### src/rtl/ibex_bus_arbiter.sv
// Two-host (instr/data) to one-device memory arbiter.
// In-order ID FIFO routes device responses back to the granting host.
module ibex_bus_arbiter #(
    parameter int unsigned MaxOutstanding = 2,
    parameter bit          RoundRobin     = 1'b0
) (
    input  logic        clk_i,
    input  logic        rst_ni,
    input  logic        instr_req_i,
    input  logic [31:0] instr_addr_i,
    output logic        instr_gnt_o,
    output logic        instr_rvalid_o,
    output logic [31:0] instr_rdata_o,
    output logic        instr_err_o,
    input  logic        data_req_i,
    input  logic        data_we_i,
    input  logic [3:0]  data_be_i,
    input  logic [31:0] data_addr_i,
    input  logic [31:0] data_wdata_i,
    output logic        data_gnt_o,
    output logic        data_rvalid_o,
    output logic [31:0] data_rdata_o,
    output logic        data_err_o,
    output logic        mem_req_o,
    output logic        mem_we_o,
    output logic [3:0]  mem_be_o,
    output logic [31:0] mem_addr_o,
    output logic [31:0] mem_wdata_o,
    input  logic        mem_gnt_i,
    input  logic        mem_rvalid_i,
    input  logic [31:0] mem_rdata_i,
    input  logic        mem_err_i,
    output logic [3:0]  outstanding_o,
    output logic        spurious_rvalid_o
);

    localparam int unsigned PtrW = (MaxOutstanding > 1) ? $clog2(MaxOutstanding) : 1;
    localparam logic [3:0] Depth = 4'(MaxOutstanding);
    localparam logic [PtrW-1:0] LastIdx = PtrW'(MaxOutstanding - 1);

    typedef enum logic [1:0] {
        IDLE,
        HOLD_I,
        HOLD_D
    } state_e;

    state_e state_q, state_d;

    // owner: 0 = instr host, 1 = data host
    logic owner;
    logic req;
    logic gnt;
    logic pop;
    logic head;
    logic full;
    logic empty;
    logic last_q;
    logic spurious_q;
    logic [3:0] count_q;
    logic [MaxOutstanding-1:0] id_q;
    logic [PtrW-1:0] wr_ptr_q;
    logic [PtrW-1:0] rd_ptr_q;

    function automatic logic [PtrW-1:0] bump(input logic [PtrW-1:0] p);
        return (p == LastIdx) ? '0 : p + 1'b1;
    endfunction

    assign full  = (count_q == Depth);
    assign empty = (count_q == 4'd0);
    assign gnt   = req & mem_gnt_i;
    assign pop   = rst_ni & mem_rvalid_i & ~empty;
    assign head  = id_q[rd_ptr_q];

    // FSM state register
    always_ff @(posedge clk_i or negedge rst_ni) begin
        if (!rst_ni) begin
            state_q <= IDLE;
        end else begin
            state_q <= state_d;
        end
    end

    // Next state: lock the owner while its request waits for a grant
    always_comb begin
        state_d = state_q;
        unique case (state_q)
            IDLE: begin
                if (req && !mem_gnt_i) begin
                    state_d = owner ? HOLD_D : HOLD_I;
                end
            end
            HOLD_I: begin
                if (mem_gnt_i || !instr_req_i) begin
                    state_d = IDLE;
                end
            end
            HOLD_D: begin
                if (mem_gnt_i || !data_req_i) begin
                    state_d = IDLE;
                end
            end
            default: state_d = IDLE;
        endcase
    end

    // Owner selection and device request
    always_comb begin
        owner = 1'b0;
        req   = 1'b0;
        unique case (state_q)
            IDLE: begin
                if (instr_req_i && data_req_i) begin
                    owner = RoundRobin ? ~last_q : 1'b1;
                end else begin
                    owner = data_req_i;
                end
                req = ~full & (instr_req_i | data_req_i);
            end
            HOLD_I: begin
                owner = 1'b0;
                req   = instr_req_i;
            end
            HOLD_D: begin
                owner = 1'b1;
                req   = data_req_i;
            end
            default: begin
                owner = 1'b0;
                req   = 1'b0;
            end
        endcase
        req = req & rst_ni;
    end

    // Response-routing FIFO of granted host IDs
    always_ff @(posedge clk_i or negedge rst_ni) begin
        if (!rst_ni) begin
            id_q     <= '0;
            wr_ptr_q <= '0;
            rd_ptr_q <= '0;
            count_q  <= 4'd0;
        end else begin
            if (gnt) begin
                id_q[wr_ptr_q] <= owner;
                wr_ptr_q       <= bump(wr_ptr_q);
            end
            if (pop) begin
                rd_ptr_q <= bump(rd_ptr_q);
            end
            count_q <= count_q + {3'b0, gnt} - {3'b0, pop};
        end
    end

    // Last granted host for round-robin, sticky spurious-response flag
    always_ff @(posedge clk_i or negedge rst_ni) begin
        if (!rst_ni) begin
            last_q     <= 1'b0;
            spurious_q <= 1'b0;
        end else begin
            if (gnt) begin
                last_q <= owner;
            end
            if (mem_rvalid_i && empty) begin
                spurious_q <= 1'b1;
            end
        end
    end

    assign instr_gnt_o    = gnt & ~owner;
    assign data_gnt_o     = gnt & owner;
    assign instr_rvalid_o = pop & ~head;
    assign data_rvalid_o  = pop & head;
    assign instr_err_o    = instr_rvalid_o & mem_err_i;
    assign data_err_o     = data_rvalid_o & mem_err_i;
    assign instr_rdata_o  = mem_rdata_i;
    assign data_rdata_o   = mem_rdata_i;

    assign mem_req_o   = req;
    assign mem_we_o    = (req & owner) ? data_we_i : 1'b0;
    assign mem_be_o    = (req & owner) ? data_be_i : 4'hf;
    assign mem_addr_o  = (req & owner) ? data_addr_i : instr_addr_i;
    assign mem_wdata_o = (req & owner) ? data_wdata_i : 32'h0;

    assign outstanding_o     = count_q;
    assign spurious_rvalid_o = spurious_q;

endmodule

### config.mk
export PLATFORM = ihp-sg13g2
export DESIGN_NAME = ibex_bus_arbiter
export DESIGN_NICKNAME = d
export VERILOG_FILES = /design/src/rtl/ibex_bus_arbiter.sv
export SDC_FILE = /design/constraint.sdc
export NUM_CORES = 1
export LEC_CHECK = 0
export BUFFER_PORTS_ARGS = -buffer_cell sg13g2_buf_2
export CAP_MARGIN = 20
export CORE_UTILIZATION = 31
export DETAILED_ROUTE_END_ITERATION = 10
export GPL_ROUTABILITY_DRIVEN = 0
export PLACE_DENSITY = 0.91
export SETUP_SLACK_MARGIN = 0.1
export SYNTH_ARGS = -nofsm -noshare
export SYNTH_HDL_FRONTEND = slang
export SYNTH_SLANG_ARGS = --single-unit
### constraint.sdc
create_clock -name clk_i -period 1.2 [get_ports clk_i]
set_input_delay 0.06 -clock clk_i [delete_from_list [all_inputs] [get_ports clk_i]]
set_output_delay 0.06 -clock clk_i [all_outputs]
set_load 0.1 [all_outputs]
* After elaboration in Yosys (flattened, before gate mapping)
Index checks and enable logic that the tools add are counted.
** Operators by class
- Eq/ne operators :: 6
- Multiply operators :: 0
- Muxes and demuxes :: 19
- Shift-type cells :: 0
- Bitwise logic cells :: 17
- Div/mod/pow operators :: 0
- $lt $le $gt $ge :: 3
- Reduce and logical (&&, ||, !) cells :: 12
- Add/sub/neg operators :: 4
** Operator list (number)
- $mux W32 :: 2
- $and A1 B1 Y1 :: 12
- $mux W2 :: 4
- $mux W1 :: 7
- $ne A2 B2 Y1 const B :: 3
- $pmux W2 S3 :: 1
- $add A4 B1 Y4 :: 1
- $eq A4 B2 Y1 const B :: 1
- $logic_and A1 B1 Y1 :: 4
- $logic_not A4 Y1 :: 1
- $lt A1 B2 Y1 const B :: 2
- $mux W4 :: 1
- $not A1 Y1 :: 4
- $sub A4 B1 Y4 :: 1
- $logic_not A1 Y1 :: 3
- $pmux W1 S3 :: 1
- $reduce_and A3 Y1 :: 1
- $add A1 B1 Y1 const B :: 2
- $bwmux W2 :: 1
- $eq A2 B1 Y1 const B :: 1
- $eq A2 B2 Y1 const B :: 1
- $logic_not A2 Y1 :: 1
- $logic_or A1 B1 Y1 :: 2
- $pmux W1 S2 :: 1
- 3 further kinds :: 3
** Word-level totals
- Bits of input ports :: 140
- Word-level logic and storage cells :: 67
- Register bits after elaboration :: 11
- Bits in read-only memories :: 0
- Output and inout port bits :: 145
- Memories kept :: 0
- Bits in latches :: 0
- Bits in writable memories :: 0

* Logic depth before layout (Yosys ltp)
Gate-level depths: netlist of run 1.
- Depth in word-level cells :: 8
- Depth in mapped cells :: 7
- Depth with buffers taken out :: 5

* Worst setup path before layout of run 1
OpenSTA, ideal clock, no wires.
- Kind :: flip-flop to output port
- Start point :: register count_q[2], in the netlist outstanding_o[2]
- End point :: output port instr_err_o
- Arrival time :: 2.238 ns
- Required time :: 1.140 ns
- Buffers on the path :: 0
- Cell stages (with the launch flop) :: 4
- Slack :: -1.098 ns
- Cell sequence :: dfrbpq_1 > nor4_1 > nor3_1 > and2_1
** Between the ends
- Word-level cells in the longest chain between the ends :: 5
** Ends and longest elaborated chain
- from (decl) :: line 59 : logic [3:0] count_q;
- from (signal assigned) :: line 150 : count_q <= count_q + {3'b0, gnt} - {3'b0, pop};
- $logic_not A4 Y1 :: line 69 : assign empty = (count_q == 4'd0);
- $not A1 Y1 :: line 71 : assign pop = rst_ni & mem_rvalid_i & ~empty;
- $and A1 B1 Y1 :: line 71
- $and A1 B1 Y1 :: line 171 : assign instr_rvalid_o = pop & ~head;
- net instr_rvalid_o :: line 12 : output logic instr_rvalid_o,
- $and A1 B1 Y1 :: line 173 : assign instr_err_o = instr_rvalid_o & mem_err_i;
- to (decl) :: line 14 : output logic instr_err_o,
The timed path passes the listed nets, and every way through them passes these cells.

* Worst setup path in the final report of run 1
- Start point :: register state_q[0]
- End point :: register id_q[0]
** Between the ends
- Word-level cells in the longest chain between the ends :: 4
- Elaborated cells on any way between the ends :: 8
- Classes of those cells :: eq/ne: 2; mux: 3; bitwise: 2; reduce/logical: 1
** Ends and longest elaborated chain
- from (decl) :: line 47 : state_e state_q, state_d;
- from (signal assigned) :: line 79 : state_q <= state_d;
- $eq A2 B2 Y1 (tied with other cells) :: line 110 : unique case (state_q)
- $pmux W1 S3 :: line 110
- $and A1 B1 Y1 :: line 132 : req = req & rst_ni;
- $and A1 B1 Y1 :: line 70 : assign gnt = req & mem_gnt_i;
- to (signal, indexed assignment) :: line 144 : id_q[wr_ptr_q] <= owner;
- to (decl) :: line 60 : logic [MaxOutstanding-1:0] id_q;
Parallel ways exist; a longest one is shown, timed or not.
A chain may end at the register's enable or synchronous reset.

==> out/metrics.cfg, run 1 <==
[timing]
finalMaxSlewViolations=0
finalSetupTns_ps=-6180
slew_headroom_pct=88.6
whs_ps=27.1
worst_slack_ps=-143
fin_crit_sh_pct=112
max_freq_mhz=745
finClkSkew_ps=0.707
final-setup-viol-count=77
final_hold_viol_count=0
drv_fanout=0
min_period_ps=1340
rsz0062_at_grt=yes
tightest_slew_ps=286

[yosys]
yosysSeqAreaShare_pct=20.5
synth.cell_area_um2=2630
synthCells=209
synth_warnings=1
syn_nets=349
ys_ff_latch=11
syn_area_per_cell_um2=12.6
synth.distinct_cells=25

[flow_run]
max_cap_viol_count=0

[power_and_ir_drop]
p_int_mw=2.59
combPwrFrac_pct=80.5
power.density_nw_per_um2=640
p_seq_share_pct=15.6
netSwitchingPower_mw=2.19
swShare_pct=45.9
p_leak_nw=194
ir_worst_vdd_mv=4.83
clkPwrFrac_pct=3.9

[critical_path]
crit_required_ps=1250
worst-path-buf-inv=3
r2r_cells=8
crit_type=flip-flop to flip-flop
r2r-start=state_q[0]
ff2ff_setup_slack_ps=-140
path_cells=nand2b_2 > buf_2 > a21o_1 > or2_2 > buf_8 > buf_8 > nor2_2 > mux2_1
crit_path_max_fanout=4
slowest_delay_ps=220
critPathTopFamily=simple AND/OR/NAND/NOR gates
r2r_end=id_q[0]
crit_slowest_cell=dfrbpq_2
critPathLaunchType=flip-flop
crit_arrival_ps=1390
end_kind=flip-flop
critPathMostFrequentCell=buf_8

[clock_network]
clk_latency_ps=170
cts_root_buf=buf_4
numCtsBuffers=3
clock_path_buffers=2
cts_tree=built
cts.sinks=11
cts-htree-levels=1
cts.clk_slew.worst_paths_ps=50

[route]
wl_per_cell_um=47.9
viasPerCell=6.28
firstDrtPassIters=4
drc=0
first_iter_violations=291
postRouteAntennaNets=0
wl_um=17900
vias=2341

[final_layout]
utilization_pct=93.7
fillers=139
multi_input_area_um2=1680
nNetsFinal=514
antenna_cells=0
areaGrowthSynthToFinish_pct=184
post_route_cells_drive_above_1_share_pct=85.0
seq_area_um2=548

[placed_design]
io_buffers=188
place_hpwl_um=13300

[status]
violations=setup timing
status=finished with violations

[floorplan]
initial_utilization_pct=33.0
n_tap_cell=0
die_area_um2=16200
core_um2=7970
die_y_um=127
rows=23
die_w_um=127
io_pins=285

[min_path]
hp-class=primary input to flip-flop
hold_depth=2
whs_endpoint=state_q[0]
min_from=mem_gnt_i

[grt]
grt_usage_pct=14.0
grt_max_degree=9
grt_pass1_vias=2302
grt_remaining_overflow=0
grt_pass1_wl_um=23000
antenna_found_initial=0

-- Yosys cell counts --
master | n | share of area (%)
and4_1 | 1 | 0.55
a22oi_1 | 1 | 0.41
buf_2 | 3 | 1.0
nand3_1 | 1 | 0.35
xnor2_1 | 4 | 2.2
or2_1 | 2 | 0.69
nor2b_1 | 1 | 0.35
and2_1 | 36 | 12
inv_1 | 6 | 1.2
and3_1 | 1 | 0.48
dfrbpq_1 | 11 | 20
nor3_1 | 8 | 2.8
nand2b_1 | 7 | 2.4
nor2_1 | 9 | 2.5
a21o_1 | 3 | 1.4
a21oi_1 | 4 | 1.4
nand4_1 | 1 | 0.41
nor4_2 | 1 | 0.83
nor4_1 | 1 | 0.41
buf_4 | 2 | 1.1
nand2_1 | 2 | 0.55
buf_1 | 64 | 18
xor2_1 | 1 | 0.55
buf_8 | 4 | 3.6
mux2_1 | 35 | 24
-- flip-flops by register name, indices dropped and copies added, names as in the netlist --
signal             count
spurious_rvalid_o      1
outstanding_o          4
state_q                2
id_q                   2
rd_ptr_q               1
wr_ptr_q               1
-- worst max-delay path by stage --
stage / cells after the start / slack, ps / from / to
2_1_floorplan: 3 / -250 / outstanding_o[2] / instr_err_o
3_3_place_gp: 7 / 10 / outstanding_o[3] / mem_addr_o[0]
3_5_place_dp: 7 / -70 / outstanding_o[3] / mem_addr_o[25]
4_1_cts: 7 / -80 / outstanding_o[2] / mem_addr_o[30]
5_1_grt: 8 / -190 / state_q[0] / mem_wdata_o[5]
6_report: 8 / -140 / state_q[0] / id_q[0]
-- stage by stage --
stage | power [mW] | cell area (µm²) | std cells | setup WS (ps)
global placement | 3.90 | 6650 | 349 | 11.3
global route | 4.89 | 7470 | 373 | -189
finish | 4.78 | 7470 | 373 | -143
detailed placement | 4.02 | 6650 | 349 | -67.0
CTS | 4.57 | 7320 | 366 | -84.3
floorplan | 3.00 | 2940 | 209 | -246
-- cell type report --
class,instances,share of cell area [%]
inverters,6,0.462
repair buffers,233,69.0
clock buffers,3,0.583
clock inverters,1,0.0729
multi-input cells,119,22.5
flip-flops and latches,11,7.34
-- routing by layer --
metal	global-route usage, %	wire length, µm	vias up	share of wire (%)
Metal1	-	-	951	-
Metal2	39.2	9800	1218	55
Metal3	17.6	6450	172	36
Metal4	2.03	1620	0	9.0
Metal5	0	0	-	0
-- cell families (layout without fill, tap and decap cells) --
family	Yosys count	in the layout	synth area share, %
buffers and inverters	79	243	24.6
AND/OR/NAND/NOR	71	71	24.7
multiplexers	35	35	24.2
flip-flops	11	11	20.5
AO/OA/AOI/OAI	8	8	3.24
XOR/XNOR	5	5	2.76
-- power groups by stage --
stage / clock, mW / combinational (mW) / sequential (mW)
final: 0.185 / 3.85 / 0.747
after global routing: 0.199 / 3.94 / 0.755
after CTS: 0.178 / 3.66 / 0.736
after detailed placement: 0 / 3.28 / 0.741
after global placement: 0 / 3.17 / 0.727
after floorplan: 0 / 2.06 / 0.943
-- placed cells by master, fill, tap and decap left out, drive strengths merged --
| cell | count |
|---|---|
| nand3 | 1 |
| xor2 | 1 |
| nand2 | 2 |
| or2 | 2 |
| and4 | 1 |
| nand2b | 7 |
| a22oi | 1 |
| nor2b | 1 |
| nor3 | 8 |
| a21o | 3 |
| nor2 | 9 |
| inv | 7 |
| dfrbpq | 11 |
| and3 | 1 |
| xnor2 | 4 |
| nand4 | 1 |
| a21oi | 4 |
| and2 | 36 |
| nor4 | 2 |
| buf | 236 |
| mux2 | 35 |
-- what timing repair did --
| item | 4_1_cts | 5_1_grt |
|---|---|---|
| hold buffers | 0 | 0 |
| pin swaps | 18 | 15 |
| resized for setup | 64 | 14 |
| setup endpoints to repair | 81 | 85 |
| setup buffers | 13 | 7 |
Note: power is estimated with default switching activity, not from simulation.
==> run 2, diff against run 1 <==
==> constraint.sdc (replaced) <==
create_clock -name clk_i -period 1.5 [get_ports clk_i]
set_input_delay 0.075 -clock clk_i [delete_from_list [all_inputs] [get_ports clk_i]]
set_output_delay 0.075 -clock clk_i [all_outputs]
set_load 0.1 [all_outputs]
==> run 2 against run 1 <==
  * The flow now finishes without violations
  * Clock-buffer cell count unchanged
  * Final cell count down 4.3%
  * Flip-flop and latch count is the same
  * Sequential share of layout area rose by 1.1 points
  * Non-clock buffer count is 16 lower
  * Global-route usage decreased by 2.0 points
  * Combinational power down 33%
  * Sequential power is 19% lower
  * Routed wire length shrank 18%
  * Highest routed layer unchanged
==> out/metrics.cfg, run 2 (synthesized netlist as in run 1, its figures left out) <==
[status]
status=finished, final reports clean

[timing]
tightest_slew_ps=227
whs_ps=43.8
fin_crit_sh_pct=90.0
slew_headroom_pct=90.9
final-setup-viol-count=0
finalMaxSlewViolations=0
max_freq_mhz=740
drv_fanout=0
finalSetupTns_ps=0
min_period_ps=1350
final_hold_viol_count=0
rsz0062_at_grt=yes
finClkSkew_ps=3.04
worst_slack_ps=149

[grt]
grt_max_degree=9
grt_remaining_overflow=0
grt_pass1_vias=2061
grt_usage_pct=11.9
grt_pass1_wl_um=19700
antenna_found_initial=0

[route]
metal2Wirelength_um=7650
wl_um=14600
first_iter_violations=216
drc=0
firstDrtPassIters=4
dr_wl_metal3_um=6020
viasPerCell=5.60
postRouteAntennaNets=0
metal4WireLength_um=919
vias=1998
wl_per_cell_um=40.9

[min_path]
hp-class=primary input to flip-flop
hold_depth=2
whs_endpoint=state_q[0]
min_from=mem_gnt_i

[critical_path]
crit_required_ps=1420
ff2ff_setup_slack_ps=280
r2r_end=outstanding_o[1]
end_kind=primary output
crit_path_max_fanout=8
crit_type=flip-flop to primary output
r2r-start=state_q[0]
r2r_cells=6
critPathLaunchType=flip-flop
crit_arrival_ps=1280

[floorplan]
rows=23
die_area_um2=16200
core_um2=7970
die_w_um=127
n_tap_cell=0
die_y_um=127
initial_utilization_pct=33.0
io_pins=285

[final_layout]
final_area_um2=6470
antenna_cells=0
fillers=248
post_route_cells_drive_above_1_share_pct=74.5
largest_register_ffs=4
areaGrowthSynthToFinish_pct=146
nNetsFinal=498
final_common_cell=buf_2
final_cell_mix=buf_2, buf_16, mux2_2, and2_2, buf_1

[clock_network]
cts_root_buf=buf_4
numCtsBuffers=3
clk_latency_ps=170
clock_path_buffers=2
cts_tree=built
cts-htree-levels=1
cts.clk_slew.worst_paths_ps=40
cts.sinks=11

[placed_design]
io_buffers=188
post-place-ws_ps=99.1
placed_cell_area_um2=6210
place_hpwl_um=12600

[flow_run]
max_cap_viol_count=0

[power_and_ir_drop]
ir_worst_vdd_mv=11.6
p_leak_nw=218
power.density_nw_per_um2=513

-- run 2: cell count changes in the layout (fill, tap and decap cells not counted), moves of 4 or more --
cell    before  now
buf_16      79   62
and2_1       0   15
and2_2      36   21
buf_8       12    3
nor2_1       2    9
nor2_2       7    0
buf_2      121  127
nor3_1       2    6
nor3_2       6    2
-- run 2: how the worst max path moves through the flow --
stage                     startpoint              to  slack [ps]  cells past startpoint
global placement    outstanding_o[2]  mem_addr_o[16]         200                      8
global route              state_q[0]   mem_addr_o[2]          80                      7
detailed placement  outstanding_o[2]  mem_addr_o[27]         100                      8
floorplan           outstanding_o[2]     instr_err_o          40                      3
CTS                 outstanding_o[2]   mem_addr_o[2]         100                      8
finish              outstanding_o[3]   mem_addr_o[2]         150                      8
-- run 2: timing repair --
action | CTS | global route
hold buffers | 0 | 0
pin swaps | 1 | 3
setup buffers | 3 | 9
setup endpoints to repair | 53 | 49
resized for setup | 17 | 14
-- run 2: where the power goes --
group	switching, mW	internal (mW)
sequential	0.0608	0.543
combinational	1.45	1.13
clock	0.0621	0.0755
total	1.57	1.75
-- run 2: worst max-delay path, stage by stage, from the launching register on --
cell	delay (ps)
dfrbpq_2	190
or2_1	130
nor4_2	150
nor3_2	70
buf_8	90
buf_1	70
buf_4	90
mux2_2	200
buf_16	120
-- run 2: layout make-up --
type                    instances  area, µm²  share of cell area, %
repair buffers                217       4270                   66.0
inverters                       6       32.7                  0.505
flip-flops and latches         11        548                   8.47
multi-input cells             119       1570                   24.3
clock buffers                   3       43.5                  0.673
clock inverters                 1       5.44                 0.0841
-- run 2: stage by stage --
stage | instances | total power, mW | utilization [%]
2_1_floorplan | 209 | 2.33 | -
3_3_place_gp | 341 | 3.00 | 77.9
3_5_place_dp | 341 | 3.07 | 77.9
4_1_cts | 348 | 3.27 | 79.9
5_1_grt | 357 | 3.42 | 81.2
6_report | 357 | 3.32 | 81.2
-- run 2: metal layers --
| layer | share of wire (%) | global-route usage [%] | vias up |
|---|---|---|---|
| Metal1 | - | - | 920 |
| Metal4 | 6.3 | 0.913 | 0 |
| Metal5 | 0 | 0 | - |
| Metal2 | 52 | 32.0 | 973 |
| Metal3 | 41 | 16.8 | 105 |
==> run 3, diff against run 2 <==
--- a/config.mk
+++ b/config.mk
@@ -8,9 +8,12 @@
 export BUFFER_PORTS_ARGS = -buffer_cell sg13g2_buf_2
 export CAP_MARGIN = 20
 export CORE_UTILIZATION = 31
+export CTS_BUF_LIST = sg13g2_buf_16
 export DETAILED_ROUTE_END_ITERATION = 10
 export GPL_ROUTABILITY_DRIVEN = 0
+export GPL_TIMING_DRIVEN = 0
 export PLACE_DENSITY = 0.91
+export RECOVER_POWER = 25
 export SETUP_SLACK_MARGIN = 0.1
 export SYNTH_ARGS = -nofsm -noshare
 export SYNTH_HDL_FRONTEND = slang
==> run 3 against run 2 <==
  * Critical path type unchanged
  * Worst setup slack better by 10 ps
  * Final area is 7.6% lower
  * Critical path depth is 2 higher
  * Non-clock buffer count is 133 higher
  * Clock power grew to 2.8 times the previous value
  * Hold slack better by 47 ps
  * Clock skew is 2.6 ps lower
  * Routed wire length is 11% higher
  * Largest cell class unchanged
  * Clock-buffer cell count stayed put
  * Global-route usage is 0.47 points higher
  * Sequential power is 0.8% lower
==> out/metrics.cfg, run 3 (synthesized netlist as in run 1, its figures left out) <==
[status]
status=finished, final reports clean

[route]
first_iter_violations=257
wl_um=16200
wl_per_cell_um=33.1
postRouteAntennaNets=0
firstDrtPassIters=4
viasPerCell=4.96
vias=2430
drc=0

[floorplan]
die_w_um=127
io_pins=285
n_tap_cell=0
core_um2=7970
initial_utilization_pct=33.0
die_y_um=127
rows=23
die_area_um2=16200

[power_and_ir_drop]
p_int_mw=1.66
p_leak_nw=197
clkPwrFrac_pct=11.0
power.density_nw_per_um2=584
netSwitchingPower_mw=1.84
swShare_pct=52.5
ir_worst_vdd_mv=4.26
p_seq_share_pct=17.1
combPwrFrac_pct=71.8

[critical_path]
end_kind=primary output
r2r-start=outstanding_o[2]
r2r_cells=6
ff2ff_setup_slack_ps=330
crit_path_max_fanout=8
crit_arrival_ps=1270
r2r_end=outstanding_o[1]
crit_type=flip-flop to primary output
crit_required_ps=1420
critPathLaunchType=flip-flop

[grt]
grt_max_degree=9
antenna_found_initial=0
grt_pass1_wl_um=20900
grt_remaining_overflow=0
grt_pass1_vias=2395
grt_usage_pct=12.4

[timing]
slew_headroom_pct=82.6
finalMaxSlewViolations=0
worst_slack_ps=160
max_freq_mhz=746
finClkSkew_ps=0.450
final-setup-viol-count=0
fin_crit_sh_pct=89.4
finalSetupTns_ps=0
tightest_slew_ps=436
rsz0062_at_grt=yes
min_period_ps=1340
final_hold_viol_count=0
drv_fanout=0

[final_layout]
post_route_cells_drive_above_1_share_pct=60.4
layoutNonFillerInstCount=490
areaGrowthSynthToFinish_pct=127
nNetsFinal=631
largest_register_ffs=4
fillers=370
final_cell_mix=buf_2, buf_1, buf_8, mux2_2, and2_1
final_common_cell=buf_2
antenna_cells=0

[clock_network]
numCtsBuffers=3
cts_root_buf=buf_16
clk_latency_ps=120
clock_path_buffers=2
cts.clk_slew.worst_paths_ps=20
hold_buffers=0
cts.sinks=11
cts-htree-levels=1
cts_tree=built

[placed_design]
post-place-ws_ps=-231
io_buffers=252
dp_cells=470
place_hpwl_um=13200

[min_path]
whs_endpoint=state_q[0]
min_from=mem_gnt_i
hold_depth=2
hp-class=primary input to flip-flop

[flow_run]
max_cap_viol_count=0

==> run 3: cell count changes in the layout (fill, tap and decap cells not counted), sizes merged <==
cell | before | now
buf | 220 | 353
==> run 3: final cells by class <==
| class | count | area, µm² | share of cell area (%) |
|---|---|---|---|
| multi-input cells | 119 | 1560 | 26.1 |
| repair buffers | 277 | 3060 | 51.2 |
| flip-flops and latches | 11 | 546 | 9.13 |
| inverters | 6 | 32.7 | 0.546 |
| plain buffers | 73 | 639 | 10.7 |
| clock buffers | 3 | 136 | 2.28 |
| clock inverters | 1 | 5.44 | 0.0910 |
==> run 3: per-stage QoR <==
| step | total power [mW] | hold slack (ps) | cell area, µm² | util, % |
|---|---|---|---|---|
| after detailed placement | 2.81 | 216 | 5110 | 64.1 |
| after global routing | 3.59 | 84.9 | 5980 | 75.0 |
| final | 3.49 | 90.7 | 5980 | 75.0 |
| after CTS | 3.38 | 86.1 | 5740 | 72.1 |
| after global placement | 2.76 | 213 | 5040 | 63.2 |
| after floorplan | 2.33 | 134 | 2750 | - |
==> run 3: how the worst max path moves through the flow <==
| stage | start | to | slack [ps] | depth (start not counted) |
|---|---|---|---|---|
| finish | outstanding_o[0] | mem_wdata_o[19] | 160 | 10 |
| global route | state_q[0] | mem_wdata_o[25] | 70 | 8 |
| CTS | outstanding_o[3] | mem_wdata_o[24] | 100 | 10 |
| detailed placement | rst_ni | mem_wdata_o[24] | -230 | 11 |
| global placement | outstanding_o[0] | mem_addr_o[2] | 200 | 7 |
| floorplan | outstanding_o[2] | instr_err_o | 40 | 3 |
==> run 3: per-layer routing <==
layer | global-route usage (%) | vias up | routed length, µm
Metal2 | 32.0 | 1177 | 8900
Metal3 | 18.5 | 66 | 6810
Metal1 | - | 1187 | -
Metal4 | 0.854 | 0 | 525
Metal5 | 0 | - | 0
==> run 3: worst max-delay path: stages, from the launching register on <==
cell and delay, ps:
dfrbpq_2 200, nand2b_1 110, nor4_2 160, nor3_2 70
buf_8 90, buf_8 80, buf_16 80, buf_8 80
buf_8 80, and2_2 110, buf_16 100
==> run 3: power by group through the flow <==
stage          clock network [mW]  logic [mW]  registers [mW]
2_1_floorplan                   0        1.58           0.753
3_3_place_gp                    0        2.15           0.617
3_5_place_dp                    0        2.19           0.625
4_1_cts                     0.389        2.38           0.612
5_1_grt                     0.400        2.58           0.610
6_report                    0.386        2.51           0.599
==> run 3: timing repair <==
item	4_1_cts	5_1_grt
setup buffers	5	11
cloned	0	0
gates resized for setup	71	24
endpoints found under the setup margin	63	58
pin swaps	3	3
